--- src/rtl/alu_ctrl_seq.sv ---
// Multicycle control sequencer for the ALU path: fetch, decode, execute and
// writeback for add/sub/and/addi/beq, plus a one-cycle exception pulse.
module alu_ctrl_seq #(
    parameter int MEM_WAIT = 2
) (
    input  logic       clk,
    input  logic       reset,
    input  logic [5:0] opcode,
    input  logic [5:0] funct,
    input  logic       overflow,
    output logic       alu_src_a,
    output logic [1:0] alu_src_b,
    output logic [2:0] alu_op,
    output logic       mem_read,
    output logic       ir_write,
    output logic       pc_write,
    output logic       pc_write_cond,
    output logic       ab_load,
    output logic       alu_out_load,
    output logic       reg_write,
    output logic       reg_dst,
    output logic       exc,
    output logic       exc_cause
);

    typedef enum logic [3:0] {
        ST_RST    = 4'd0,
        ST_FETCH  = 4'd1,
        ST_DECODE = 4'd2,
        ST_EXEC_R = 4'd3,
        ST_EXEC_I = 4'd4,
        ST_WB_R   = 4'd5,
        ST_WB_I   = 4'd6,
        ST_BRANCH = 4'd7,
        ST_EXCP   = 4'd8
    } state_t;

    localparam logic [2:0] WAIT_LAST = 3'(MEM_WAIT);
    localparam logic [2:0] OP_PASS   = 3'b000;
    localparam logic [2:0] OP_ADD    = 3'b001;
    localparam logic [2:0] OP_SUB    = 3'b010;
    localparam logic [2:0] OP_AND    = 3'b011;

    // Returns the ALU op for a supported R-type funct, OP_PASS marks it illegal.
    function automatic logic [2:0] rtype_op(input logic [5:0] f);
        logic [2:0] r;
        case (f)
            6'h20:   r = OP_ADD;
            6'h22:   r = OP_SUB;
            6'h24:   r = OP_AND;
            default: r = OP_PASS;
        endcase
        return r;
    endfunction

    state_t      state_r, state_s;
    logic [2:0]  cnt_r, cnt_s;
    logic        cause_r, cause_s;
    logic [2:0]  rop_r, rop_s;
    logic [15:0] ctrl_s, ctrl_r;

    // State, wait counter, latched R-type op and exception cause.
    always_ff @(posedge clk) begin
        if (reset) begin
            state_r <= ST_RST;
            cnt_r   <= 3'd0;
            cause_r <= 1'b0;
            rop_r   <= OP_PASS;
        end else begin
            state_r <= state_s;
            cnt_r   <= cnt_s;
            cause_r <= cause_s;
            rop_r   <= rop_s;
        end
    end

    // Next-state logic; every entry into FETCH clears the wait counter.
    always_comb begin
        state_s = state_r;
        cnt_s   = cnt_r;
        cause_s = cause_r;
        rop_s   = rop_r;
        case (state_r)
            ST_RST: begin
                state_s = ST_FETCH;
                cnt_s   = 3'd0;
            end
            ST_FETCH: begin
                if (cnt_r == WAIT_LAST) begin
                    state_s = ST_DECODE;
                    cnt_s   = 3'd0;
                end else if (cnt_r != 3'd7) begin
                    cnt_s = cnt_r + 3'd1;
                end else begin
                    cnt_s = cnt_r;
                end
            end
            ST_DECODE: begin
                rop_s = rtype_op(funct);
                if ((opcode == 6'h00) && (rtype_op(funct) != OP_PASS)) begin
                    state_s = ST_EXEC_R;
                end else if (opcode == 6'h08) begin
                    state_s = ST_EXEC_I;
                end else if (opcode == 6'h04) begin
                    state_s = ST_BRANCH;
                end else begin
                    state_s = ST_EXCP;
                    cause_s = 1'b1;
                end
            end
            ST_EXEC_R: begin
                // overflow has no meaning for a logical and
                if (overflow && (rop_r != OP_AND)) begin
                    state_s = ST_EXCP;
                    cause_s = 1'b0;
                end else begin
                    state_s = ST_WB_R;
                end
            end
            ST_EXEC_I: begin
                if (overflow) begin
                    state_s = ST_EXCP;
                    cause_s = 1'b0;
                end else begin
                    state_s = ST_WB_I;
                end
            end
            ST_WB_R, ST_WB_I, ST_BRANCH, ST_EXCP: begin
                state_s = ST_FETCH;
                cnt_s   = 3'd0;
            end
            default: begin
                state_s = ST_RST;
                cnt_s   = 3'd0;
            end
        endcase
    end

    // Decodes the controls for the state about to be entered so they can be
    // registered and still line up with that state.
    always_comb begin
        ctrl_s = 16'h0000;
        case (state_s)
            ST_FETCH: begin
                ctrl_s[14:13] = 2'b01;
                ctrl_s[12:10] = OP_ADD;
                ctrl_s[9]     = 1'b1;
                if (cnt_s == WAIT_LAST) begin
                    ctrl_s[8] = 1'b1;
                    ctrl_s[7] = 1'b1;
                end else begin
                    ctrl_s[8] = 1'b0;
                    ctrl_s[7] = 1'b0;
                end
            end
            ST_DECODE: begin
                ctrl_s[14:13] = 2'b11;
                ctrl_s[12:10] = OP_ADD;
                ctrl_s[5]     = 1'b1;
                ctrl_s[4]     = 1'b1;
            end
            ST_EXEC_R: begin
                ctrl_s[15]    = 1'b1;
                ctrl_s[14:13] = 2'b00;
                ctrl_s[12:10] = rop_s;
                ctrl_s[4]     = 1'b1;
            end
            ST_EXEC_I: begin
                ctrl_s[15]    = 1'b1;
                ctrl_s[14:13] = 2'b10;
                ctrl_s[12:10] = OP_ADD;
                ctrl_s[4]     = 1'b1;
            end
            ST_WB_R: begin
                ctrl_s[3] = 1'b1;
                ctrl_s[2] = 1'b1;
            end
            ST_WB_I: begin
                ctrl_s[3] = 1'b1;
                ctrl_s[2] = 1'b0;
            end
            ST_BRANCH: begin
                ctrl_s[15]    = 1'b1;
                ctrl_s[14:13] = 2'b00;
                ctrl_s[12:10] = OP_SUB;
                ctrl_s[6]     = 1'b1;
            end
            ST_EXCP: begin
                ctrl_s[1] = 1'b1;
                ctrl_s[0] = cause_s;
            end
            default: begin
                ctrl_s = 16'h0000;
            end
        endcase
    end

    // Output register; cleared together with the state so RST shows all zeros.
    always_ff @(posedge clk) begin
        if (reset) begin
            ctrl_r <= 16'h0000;
        end else begin
            ctrl_r <= ctrl_s;
        end
    end

    assign alu_src_a     = ctrl_r[15];
    assign alu_src_b     = ctrl_r[14:13];
    assign alu_op        = ctrl_r[12:10];
    assign mem_read      = ctrl_r[9];
    assign ir_write      = ctrl_r[8];
    assign pc_write      = ctrl_r[7];
    assign pc_write_cond = ctrl_r[6];
    assign ab_load       = ctrl_r[5];
    assign alu_out_load  = ctrl_r[4];
    assign reg_write     = ctrl_r[3];
    assign reg_dst       = ctrl_r[2];
    assign exc           = ctrl_r[1];
    assign exc_cause     = ctrl_r[0];

endmodule
--- config.mk ---
export PLATFORM = ihp-sg13g2
export DESIGN_NAME = alu_ctrl_seq
export DESIGN_NICKNAME = d
export VERILOG_FILES = /design/src/rtl/alu_ctrl_seq.sv
export SDC_FILE = /design/constraint.sdc
export NUM_CORES = 1
export LEC_CHECK = 0
export BUFFER_PORTS_ARGS = -buffer_cell sg13g2_buf_2
export CORE_UTILIZATION = 48
export CTS_CLUSTER_SIZE = 6
export DETAILED_ROUTE_END_ITERATION = 8
export PLACE_DENSITY = 0.77
export SKIP_LAST_GASP = 1
export SLEW_MARGIN = 5
export SYNTH_ARGS = -nofsm -noshare
export SYNTH_HDL_FRONTEND = slang
export SYNTH_SLANG_ARGS = --single-unit
--- constraint.sdc ---
create_clock -name clk -period 1 [get_ports clk]
set_clock_uncertainty 0.05 [all_clocks]
set_input_delay 0.05 -clock clk [delete_from_list [all_inputs] [get_ports clk]]
set_output_delay 0.05 -clock clk [all_outputs]
set_load 0.01 [all_outputs]
# Yosys cells after proc, flatten, opt, wreduce, memory -nomap -nowiden
# Cells that the tools add are included.
# Widths: inputs -> output; s select.
[totals]
ff_bits = 27
input_bits = 15
wordCells = 74
[classes]
add_sub_neg = 1
eq_ne = 25
n_mux = 28
bitwise_logic = 2
reduce_logical = 11
[ops]
columns = ["cell", "n"]
rows = [
  ["$eq 4x3->1 const B", 8],
  ["$pmux 5 s5", 1],
  ["$mux 4", 6],
  ["$pmux 4 s5", 1],
  ["$eq 6x6->1 const B", 3],
  ["$eq 4x2->1 const B", 4],
  ["$mux 3", 5],
  ["$mux 1", 9],
  ["$reduce_or 3->1", 3],
  ["$eq 4x1->1 const B", 2],
  ["$eq 4x4->1 const B", 2],
  ["$eq 3x2->1 const B", 2],
  ["$eq 6x3->1 const B", 1],
  ["$eq 6x4->1 const B", 1],
  ["$logic_not 6->1", 1],
  ["$pmux 2 s3", 1],
  ["$pmux 3 s2", 1],
  ["$reduce_or 5->1", 1],
  ["$logic_not 4->1", 1],
  ["$mux 2", 2],
  ["$pmux 2 s2", 1],
  ["$reduce_or 2->1", 2],
  ["$add 3x1->3 const B", 1],
  ["$ne 3x2->1 const B", 1],
  ["other kinds (5)", 7],
]

# Longest topological paths before layout
# Gate-level depths: netlist (run 1).
[depth]
ltp_word = 10
depth_mapped = 6
depth_no_buf = 5

# Least setup slack after synthesis (run 1)
# Ideal clock, no wire load.
[synth_timing]
path_type = "register to register"
start = "register ctrl_r[1] (netlist name)"
end = "register ctrl_r[11]"
setup_time_ns = 0.126
arrival_ns = 0.919
t_required_ns = 0.824
setup_slack_ns = -0.096
stages_incl_launch_ff = 7
period_less_slack_ns = 1.096
path_cell_list = "dfrbpq_1 -> buf_8 -> or2_2 -> or2_1 -> a221oi_1 -> or4_1 -> a21oi_1"
[synth_rtl]
columns = ["element", "line", "rtl"]
rows = [
  ["to (signal assigned)", "203", "ctrl_r <= ctrl_s;"],
  ["to (decl)", "60", "logic [15:0] ctrl_s, ctrl_r;"],
]

# Final worst setup path (run 1)
[layout_timing]
start = "register state_r[2]"
end = "register cnt_r[1]"
[layout_between]
elab_chain_len = 3
elab_cells_between_ends = 6
cone_classes = "4 x eq/ne; 1 x mux; 1 x reduce/logical"
[layout_lines]
columns = ["element", "line", "rtl"]
rows = [
  ["from (decl)", "56", "state_t state_r, state_s;"],
  ["from (signal assigned)", "70", "state_r <= state_s;"],
  ["$eq 4x3->1 or $eq 4x2->1 (tied branches)", "83", "case (state_r)"],
  ["$reduce_or 3->1 (no line)", "--", ""],
  ["$pmux 3 s2 (*)", "83", ""],
  ["to (signal assigned)", "71", "cnt_r <= cnt_s;"],
  ["to (decl)", "57", "logic [2:0] cnt_r, cnt_s;"],
]
# Mark *: on every way between the ends. The rest lies on a longest branch, timed or not.
# A chain may end at the register's enable or synchronous reset.

==> impl_metrics.ini, run 1 <==
[outcome]
status = complete, but fails checks
failed_checks = setup timing

[timing]
worst_pin_slew_ns = 0.240
fmax_ghz = 0.883
hold_violations = 0
finalCritPeriodShare_pct = 113
grt_setup_unrepaired = true
finalSetupViolations = 18
fin_ws_ns = -0.132
period_needed_ns = 1.13
slew_headroom_pct = 90.4
fanout_violations = 0
final_max_slew_viol_count = 0

[critical_path]
slowest_stage = dfrbpq_1
cp-end-kind = register
crit_top_cell = buf_2
critPathLaunchType = register
cp_data_required_time_ns = 1.03
crit_chain = or2_2 -> buf_2 -> nor3_2 -> buf_2 -> and2_1 -> o21ai_1 -> a21oi_1
worstSetupPathType = register to register
worst-path-max-fanout = 5
cp_data_arrival_time_ns = 1.16
timing.reg2reg.setup_slack_ns = -0.13
cpPeakStageDelay_ns = 0.20

[die]
rows = 17
die_area_sq_um = 10500
die_h_um = 102
core_region_area_sq_um = 4290
die_w_um = 102
io_pins = 31
start_util_pct = 50.8
taps = 0

[power_and_ir_drop]
p_clk_share_pct = 19.0
combPwrFrac_pct = 7.9
power_frac_seq_pct = 73.0
sw_frac_of_total_pct = 16.4
power.leakage_nw = 92.9
p_int_mw = 1.43
powerDensity_nw_per_um2 = 551
p_sw_uw = 282
peakVddDrop_v = 0.00461

[yosys]
syn_inst = 132
ys_ff_latch = 23
syn-cell-area_sq_um = 2180
synth_area_per_cell_sq_um = 16.5
yosys_warnings = 1
ys_seq_area_share_pct = 51.7
ys_types = 29

[route]
dr.pass1.iters = 4
vias = 1291
drt.antenna.violating_nets = 0
viasPerCell = 5.47
wl_per_cell_um = 21.8
drc = 0
first_iter_violations = 106
wirelength_mm = 5.15

[cts]
clk_latency_ns = 0.21
cts_tree = built
path_clk_slew_ns = 0.08
clock_sinks = 23
clock_path_buffers = 2
numCtsBuffers = 5
h-tree-depth = 2
cts_root_buf = buf_2

[global_route]
grt_pass1_wl_mm = 7.50
antenna_found_initial = 0
track_usage_pct = 6.61
grt_pass1_vias = 1188
grt.overflow.total = 0
grt_max_degree = 9

[cells_and_area]
num_antenna_cells = 0
n_fill_cell = 193
drive_gt1_share_pct = 28.0
finalNetCount = 250
area_growth_pct = 42.9
multi_input_area_sq_um = 996
fin_util_pct = 72.6
ff_latch_area_sq_um = 1130
final_area_sq_um = 3110

[placement]
dpl_cell_area_sq_um = 2810
dpl_worst_slack_ns = -0.113
gp_congestion = 0.480
hpwl_mm = 3.55
numPortBuffers = 29

[job]
cap_viol_max_count = 0

[worst_hold_path]
worstHoldPathType = input port to register
==> metal layers <==
layer   track usage (%)  vias up  routed length [um]
Metal2             19.7      571                2860
Metal1                -      652                   -
Metal3             8.12       68                1810
Metal4            0.280        0                 477
Metal5                0        -                   0
==> final cells by class <==
type	count	area share, %
timing repair buffer	80	22.7
sequential	23	36.4
clock buffer	7	1.92
tie	24	5.59
inverter	7	1.28
clock inverter	1	0.175
multi-input combinational	94	32.0
==> worst paths after layout <==
kind                    startpoint              endpoint  cells past startpoint
min reg2reg    rop_r[2]$_SDFF_PP0_   rop_r[2]$_SDFF_PP0_                      1
max          state_r[2]$_SDFF_PP0_   cnt_r[1]$_SDFF_PP0_                      7
min                          reset  ctrl_r[5]$_SDFF_PP0_                      3
max reg2reg  state_r[2]$_SDFF_PP0_   cnt_r[1]$_SDFF_PP0_                      7
==> critical path: cells and delay by family (launching register included) <==
kind	cells	cell delay (ns)
buffers and inverters	2	0.23
flip-flops	1	0.20
AO/OA/AOI/OAI	2	0.14
AND/OR/NAND/NOR	3	0.37
==> cell usage in the layout (no fill, tap or decap), types with 3 or more instances in the layout <==
cell      instances
a21oi_1          10
a21oi_2           4
and2_1            6
buf_1            39
buf_2            43
dfrbpq_1         20
dfrbpq_2          3
inv_1             7
nand2_1           4
nand2b_1          6
nand3_1           3
nand3b_1          5
nor2_1           15
nor2_2            3
nor3_1            3
nor4_2            4
o21ai_1           8
tiehi            23
==> logic make-up after synthesis <==
logic type | share of synthesized area, %
buffers and inverters | 5.25
multiplexers | 0.833
flip-flops | 51.7
XOR/XNOR | 1.33
AND/OR/NAND/NOR | 28.2
AO/OA/AOI/OAI | 12.0
other | 0.666
==> power by group through the flow <==
stage | clock, mW | sequential (mW) | combinational [mW]
3_5_place_dp | 0 | 1.28 | 0.114
5_1_grt | 0.371 | 1.25 | 0.150
2_1_floorplan | 0 | 1.28 | 0.0528
4_1_cts | 0.338 | 1.25 | 0.121
6_report | 0.327 | 1.25 | 0.136
3_3_place_gp | 0 | 1.28 | 0.108
==> cell usage after synthesis <==
| library cell | number | share of area (%) |
|---|---|---|
| a21o_1 | 2 | 1.2 |
| a21oi_1 | 14 | 5.8 |
| a221oi_1 | 1 | 0.67 |
| a22oi_1 | 2 | 1.0 |
| and2_1 | 7 | 2.9 |
| and3_1 | 2 | 1.2 |
| buf_1 | 4 | 1.3 |
| buf_8 | 2 | 2.2 |
| dfrbpq_1 | 23 | 52 |
| inv_1 | 7 | 1.7 |
| mux2_1 | 1 | 0.83 |
| nand2_1 | 4 | 1.3 |
| nand2b_1 | 7 | 2.9 |
| nand3_1 | 3 | 1.2 |
| nand3b_1 | 5 | 2.9 |
| nor2_1 | 18 | 6.0 |
| nor2b_1 | 1 | 0.42 |
| nor3_1 | 3 | 1.2 |
| nor3_2 | 1 | 0.75 |
| nor4_1 | 5 | 2.5 |
| nor4_2 | 1 | 1.0 |
| o21ai_1 | 8 | 3.3 |
| or2_1 | 2 | 0.83 |
| or2_2 | 1 | 0.50 |
| or3_1 | 2 | 1.2 |
| or4_1 | 2 | 1.3 |
| tiehi | 1 | 0.33 |
| tielo | 1 | 0.33 |
| xor2_1 | 2 | 1.3 |
==> state kept, by name, summed over array words and instances (netlist names) <==
signal and count:
rop_r 3, ctrl_r 14, cnt_r 3, state_r 3
==> what timing repair did <==
| action | CTS | global route |
|---|---|---|
| endpoints found under the hold margin | 5 | 5 |
| setup buffers | 13 | 5 |
| endpoints found under the setup margin | 20 | 22 |
| pin swaps | 11 | 5 |
| resized for setup | 15 | 10 |
==> metrics by stage <==
stage | power, mW | instances | hold WS (ns) | TNS [ns]
4_1_cts | 1.71 | 234 | -0.0352 | -0.794
3_3_place_gp | 1.38 | 215 | 0.182 | -0.408
5_1_grt | 1.77 | 236 | 0.0798 | -2.80
3_5_place_dp | 1.39 | 215 | 0.188 | -1.03
2_1_floorplan | 1.33 | 154 | 0.167 | -0.281
6_report | 1.72 | 236 | 0.0728 | -1.62
Note: power is estimated with default switching activity, not from simulation.
==> inputs of run 2 (changes only) <==
--- a/config.mk
+++ b/config.mk
@@ -6,10 +6,10 @@
 export NUM_CORES = 1
 export LEC_CHECK = 0
 export BUFFER_PORTS_ARGS = -buffer_cell sg13g2_buf_2
-export CORE_UTILIZATION = 48
+export CORE_UTILIZATION = 55
 export CTS_CLUSTER_SIZE = 6
 export DETAILED_ROUTE_END_ITERATION = 8
-export PLACE_DENSITY = 0.77
+export PLACE_DENSITY = 0.83
 export SKIP_LAST_GASP = 1
 export SLEW_MARGIN = 5
 export SYNTH_ARGS = -nofsm -noshare
==> constraint.sdc (replaced) <==
create_clock -name clk -period 1.45 [get_ports clk]
set_clock_uncertainty 0.05 [all_clocks]
set_input_delay 0.0725 -clock clk [delete_from_list [all_inputs] [get_ports clk]]
set_output_delay 0.0725 -clock clk [all_outputs]
set_load 0.01 [all_outputs]
==> run 2 against run 1 <==
Against the previous run:
- the run now ends clean
- critical path depth down 2
- critical path type unchanged
- sequential share of layout area up 6.6 points
- combinational power down 50%
- critical endpoint is now ctrl_r[11]$_SDFF_PP0_
- highest routed layer is now Metal5
- clock power down 39%
- setup slack better by 0.39 ns
- hold slack better by 0.049 ns
- core utilization down 3.1 points
- global-route usage down 0.40 points
- count of clock-buffer cells in the layout down 2
- first-iteration DRC count up 52%
- cell area down 16%
- final cell count down 20%
==> impl_metrics.ini, run 2 (same netlist as run 1, synthesis figures left out) <==
[timing]
finalSetupViolations = 0
period_needed_ns = 1.19
finalSetupTns_ns = 0
slew_headroom_pct = 89.4
fin_ws_ns = 0.260
grt_setup_unrepaired = false
fmax_ghz = 0.840
worst_pin_slew_ns = 0.266
final_max_slew_viol_count = 0
fanout_violations = 0
hold_violations = 0
finalCritPeriodShare_pct = 82.1

[cells_and_area]
mostFrequentLayoutCells = buf_2, dfrbpq_1, tiehi
drive_gt1_share_pct = 19.7
instances_no_fill = 188
multi_input_area_sq_um = 924
num_antenna_cells = 0
ff_latch_area_sq_um = 1130
area_growth_pct = 20.3
largest_reg_flops = 14
n_fill_cell = 197
top_register = ctrl_r
finalNetCount = 204
mostFrequentLayoutCell = buf_2

[die]
start_util_pct = 57.7
core_region_area_sq_um = 3770
rows = 16
die_w_um = 97.9
taps = 0
die_area_sq_um = 9590
die_h_um = 97.9
io_pins = 31

[cts]
clk_latency_ns = 0.20
clock_sinks = 23
cts-resized-gates = 0
cts_tree = built
cts_root_buf = buf_2
clock_path_buffers = 2
path_clk_slew_ns = 0.07
h-tree-depth = 2
numCtsBuffers = 5

[critical_path]
ff2ff_path_depth = 5
cp_data_required_time_ns = 1.47
cp_data_arrival_time_ns = 1.21
worst-path-max-fanout = 7
timing.reg2reg.setup_slack_ns = 0.26
worstSetupPathType = register to register
critPathLaunchType = register
endpoint = ctrl_r[11]$_SDFF_PP0_
r2r_start = state_r[1]$_SDFF_PP0_
cp-end-kind = register
critPathLaunch = state_r[1]$_SDFF_PP0_
r2r-end = ctrl_r[11]$_SDFF_PP0_

[power_and_ir_drop]
powerDensity_nw_per_um2 = 433
power.leakage_nw = 80.2
finalPower_mw = 1.13
peakVddDrop_v = 0.00263

[route]
drt-metal2-wl_mm = 2.35
viasPerCell = 5.51
dr.pass1.iters = 4
drc = 0
wirelength_mm = 3.90
first_iter_violations = 161
wl_metal3_mm = 1.40
dr_wl_metal4_um = 139
wl_per_cell_um = 20.7
vias = 1035
drt.antenna.violating_nets = 0

[placement]
gp_congestion = 0.455
dpl_worst_slack_ns = 0.300
hpwl_mm = 3.18
numPortBuffers = 29
dp.cells = 181

[global_route]
grt_max_degree = 9
antenna_found_initial = 0
track_usage_pct = 6.20
grt.overflow.total = 0
grt_pass1_vias = 1007
grt_pass1_wl_mm = 6.29

[worst_hold_path]
worstHoldPathType = input port to register
holdPathStages = 4
hp-start = funct[2]

[job]
cap_viol_max_count = 0

[outcome]
status = complete, no violations
run 2: changes by cell type in the layout (fill, tap and decap cells not counted), sizes merged:
| cell | delta |
|---|---|
| buf | -48 |
run 2: worst min-delay path by stage:
stage,end,slack [ns]
CTS,rop_r[1]$_SDFF_PP0_,0.11
finish,rop_r[1]$_SDFF_PP0_,0.12
global route,rop_r[1]$_SDFF_PP0_,0.12
global placement,ctrl_r[4]$_SDFF_PP0_,0.18
floorplan,ab_load,0.19
detailed placement,ctrl_r[4]$_SDFF_PP0_,0.17
run 2: metrics by stage:
| stage | utilization (%) | area [sq um] | hold WS [ns] |
|---|---|---|---|
| 6_report | 69.5 | 2620 | 0.121 |
| 5_1_grt | 69.5 | 2620 | 0.118 |
| 4_1_cts | 69.5 | 2620 | 0.114 |
| 3_5_place_dp | 67.7 | 2550 | 0.175 |
| 3_3_place_gp | 67.7 | 2550 | 0.175 |
| 2_1_floorplan | - | 2340 | 0.190 |
run 2: critical path: stages (launching register included):
cell and delay [ns]:
dfrbpq_1 0.27, nand2b_1 0.15, or2_1 0.17, a221oi_1 0.19
or4_1 0.17, a21oi_1 0.07
run 2: power by group:
| part | total, mW | switching (mW) | internal (mW) |
|---|---|---|---|
| clock | 0.200 | 0.129 | 0.0711 |
| sequential | 0.867 | 0.00563 | 0.861 |
| combinational | 0.0676 | 0.0385 | 0.0290 |
run 2: repair_timing:
action	4_1_cts	5_1_grt
hold endpoints to repair	3	0
hold buffers	1	0
setup buffers	0	0
run 2: layout make-up:
type                    instances  area share [%]
clock inverters                 1           0.208
repair buffers                 34            11.8
tie cells                      24            6.64
flip-flops and latches         23            43.0
multi-input cells              94            35.2
inverters                       7            1.45
clock buffers                   5            1.73
run 2: layer usage:
layer   GRT usage, %  vias to the layer above  share of wire [%]
Metal1             -                      558                  -
Metal2          18.1                      444                 60
Metal3          8.05                       31                 36
Metal4             0                        2                3.6
Metal5             0                        -              0.077
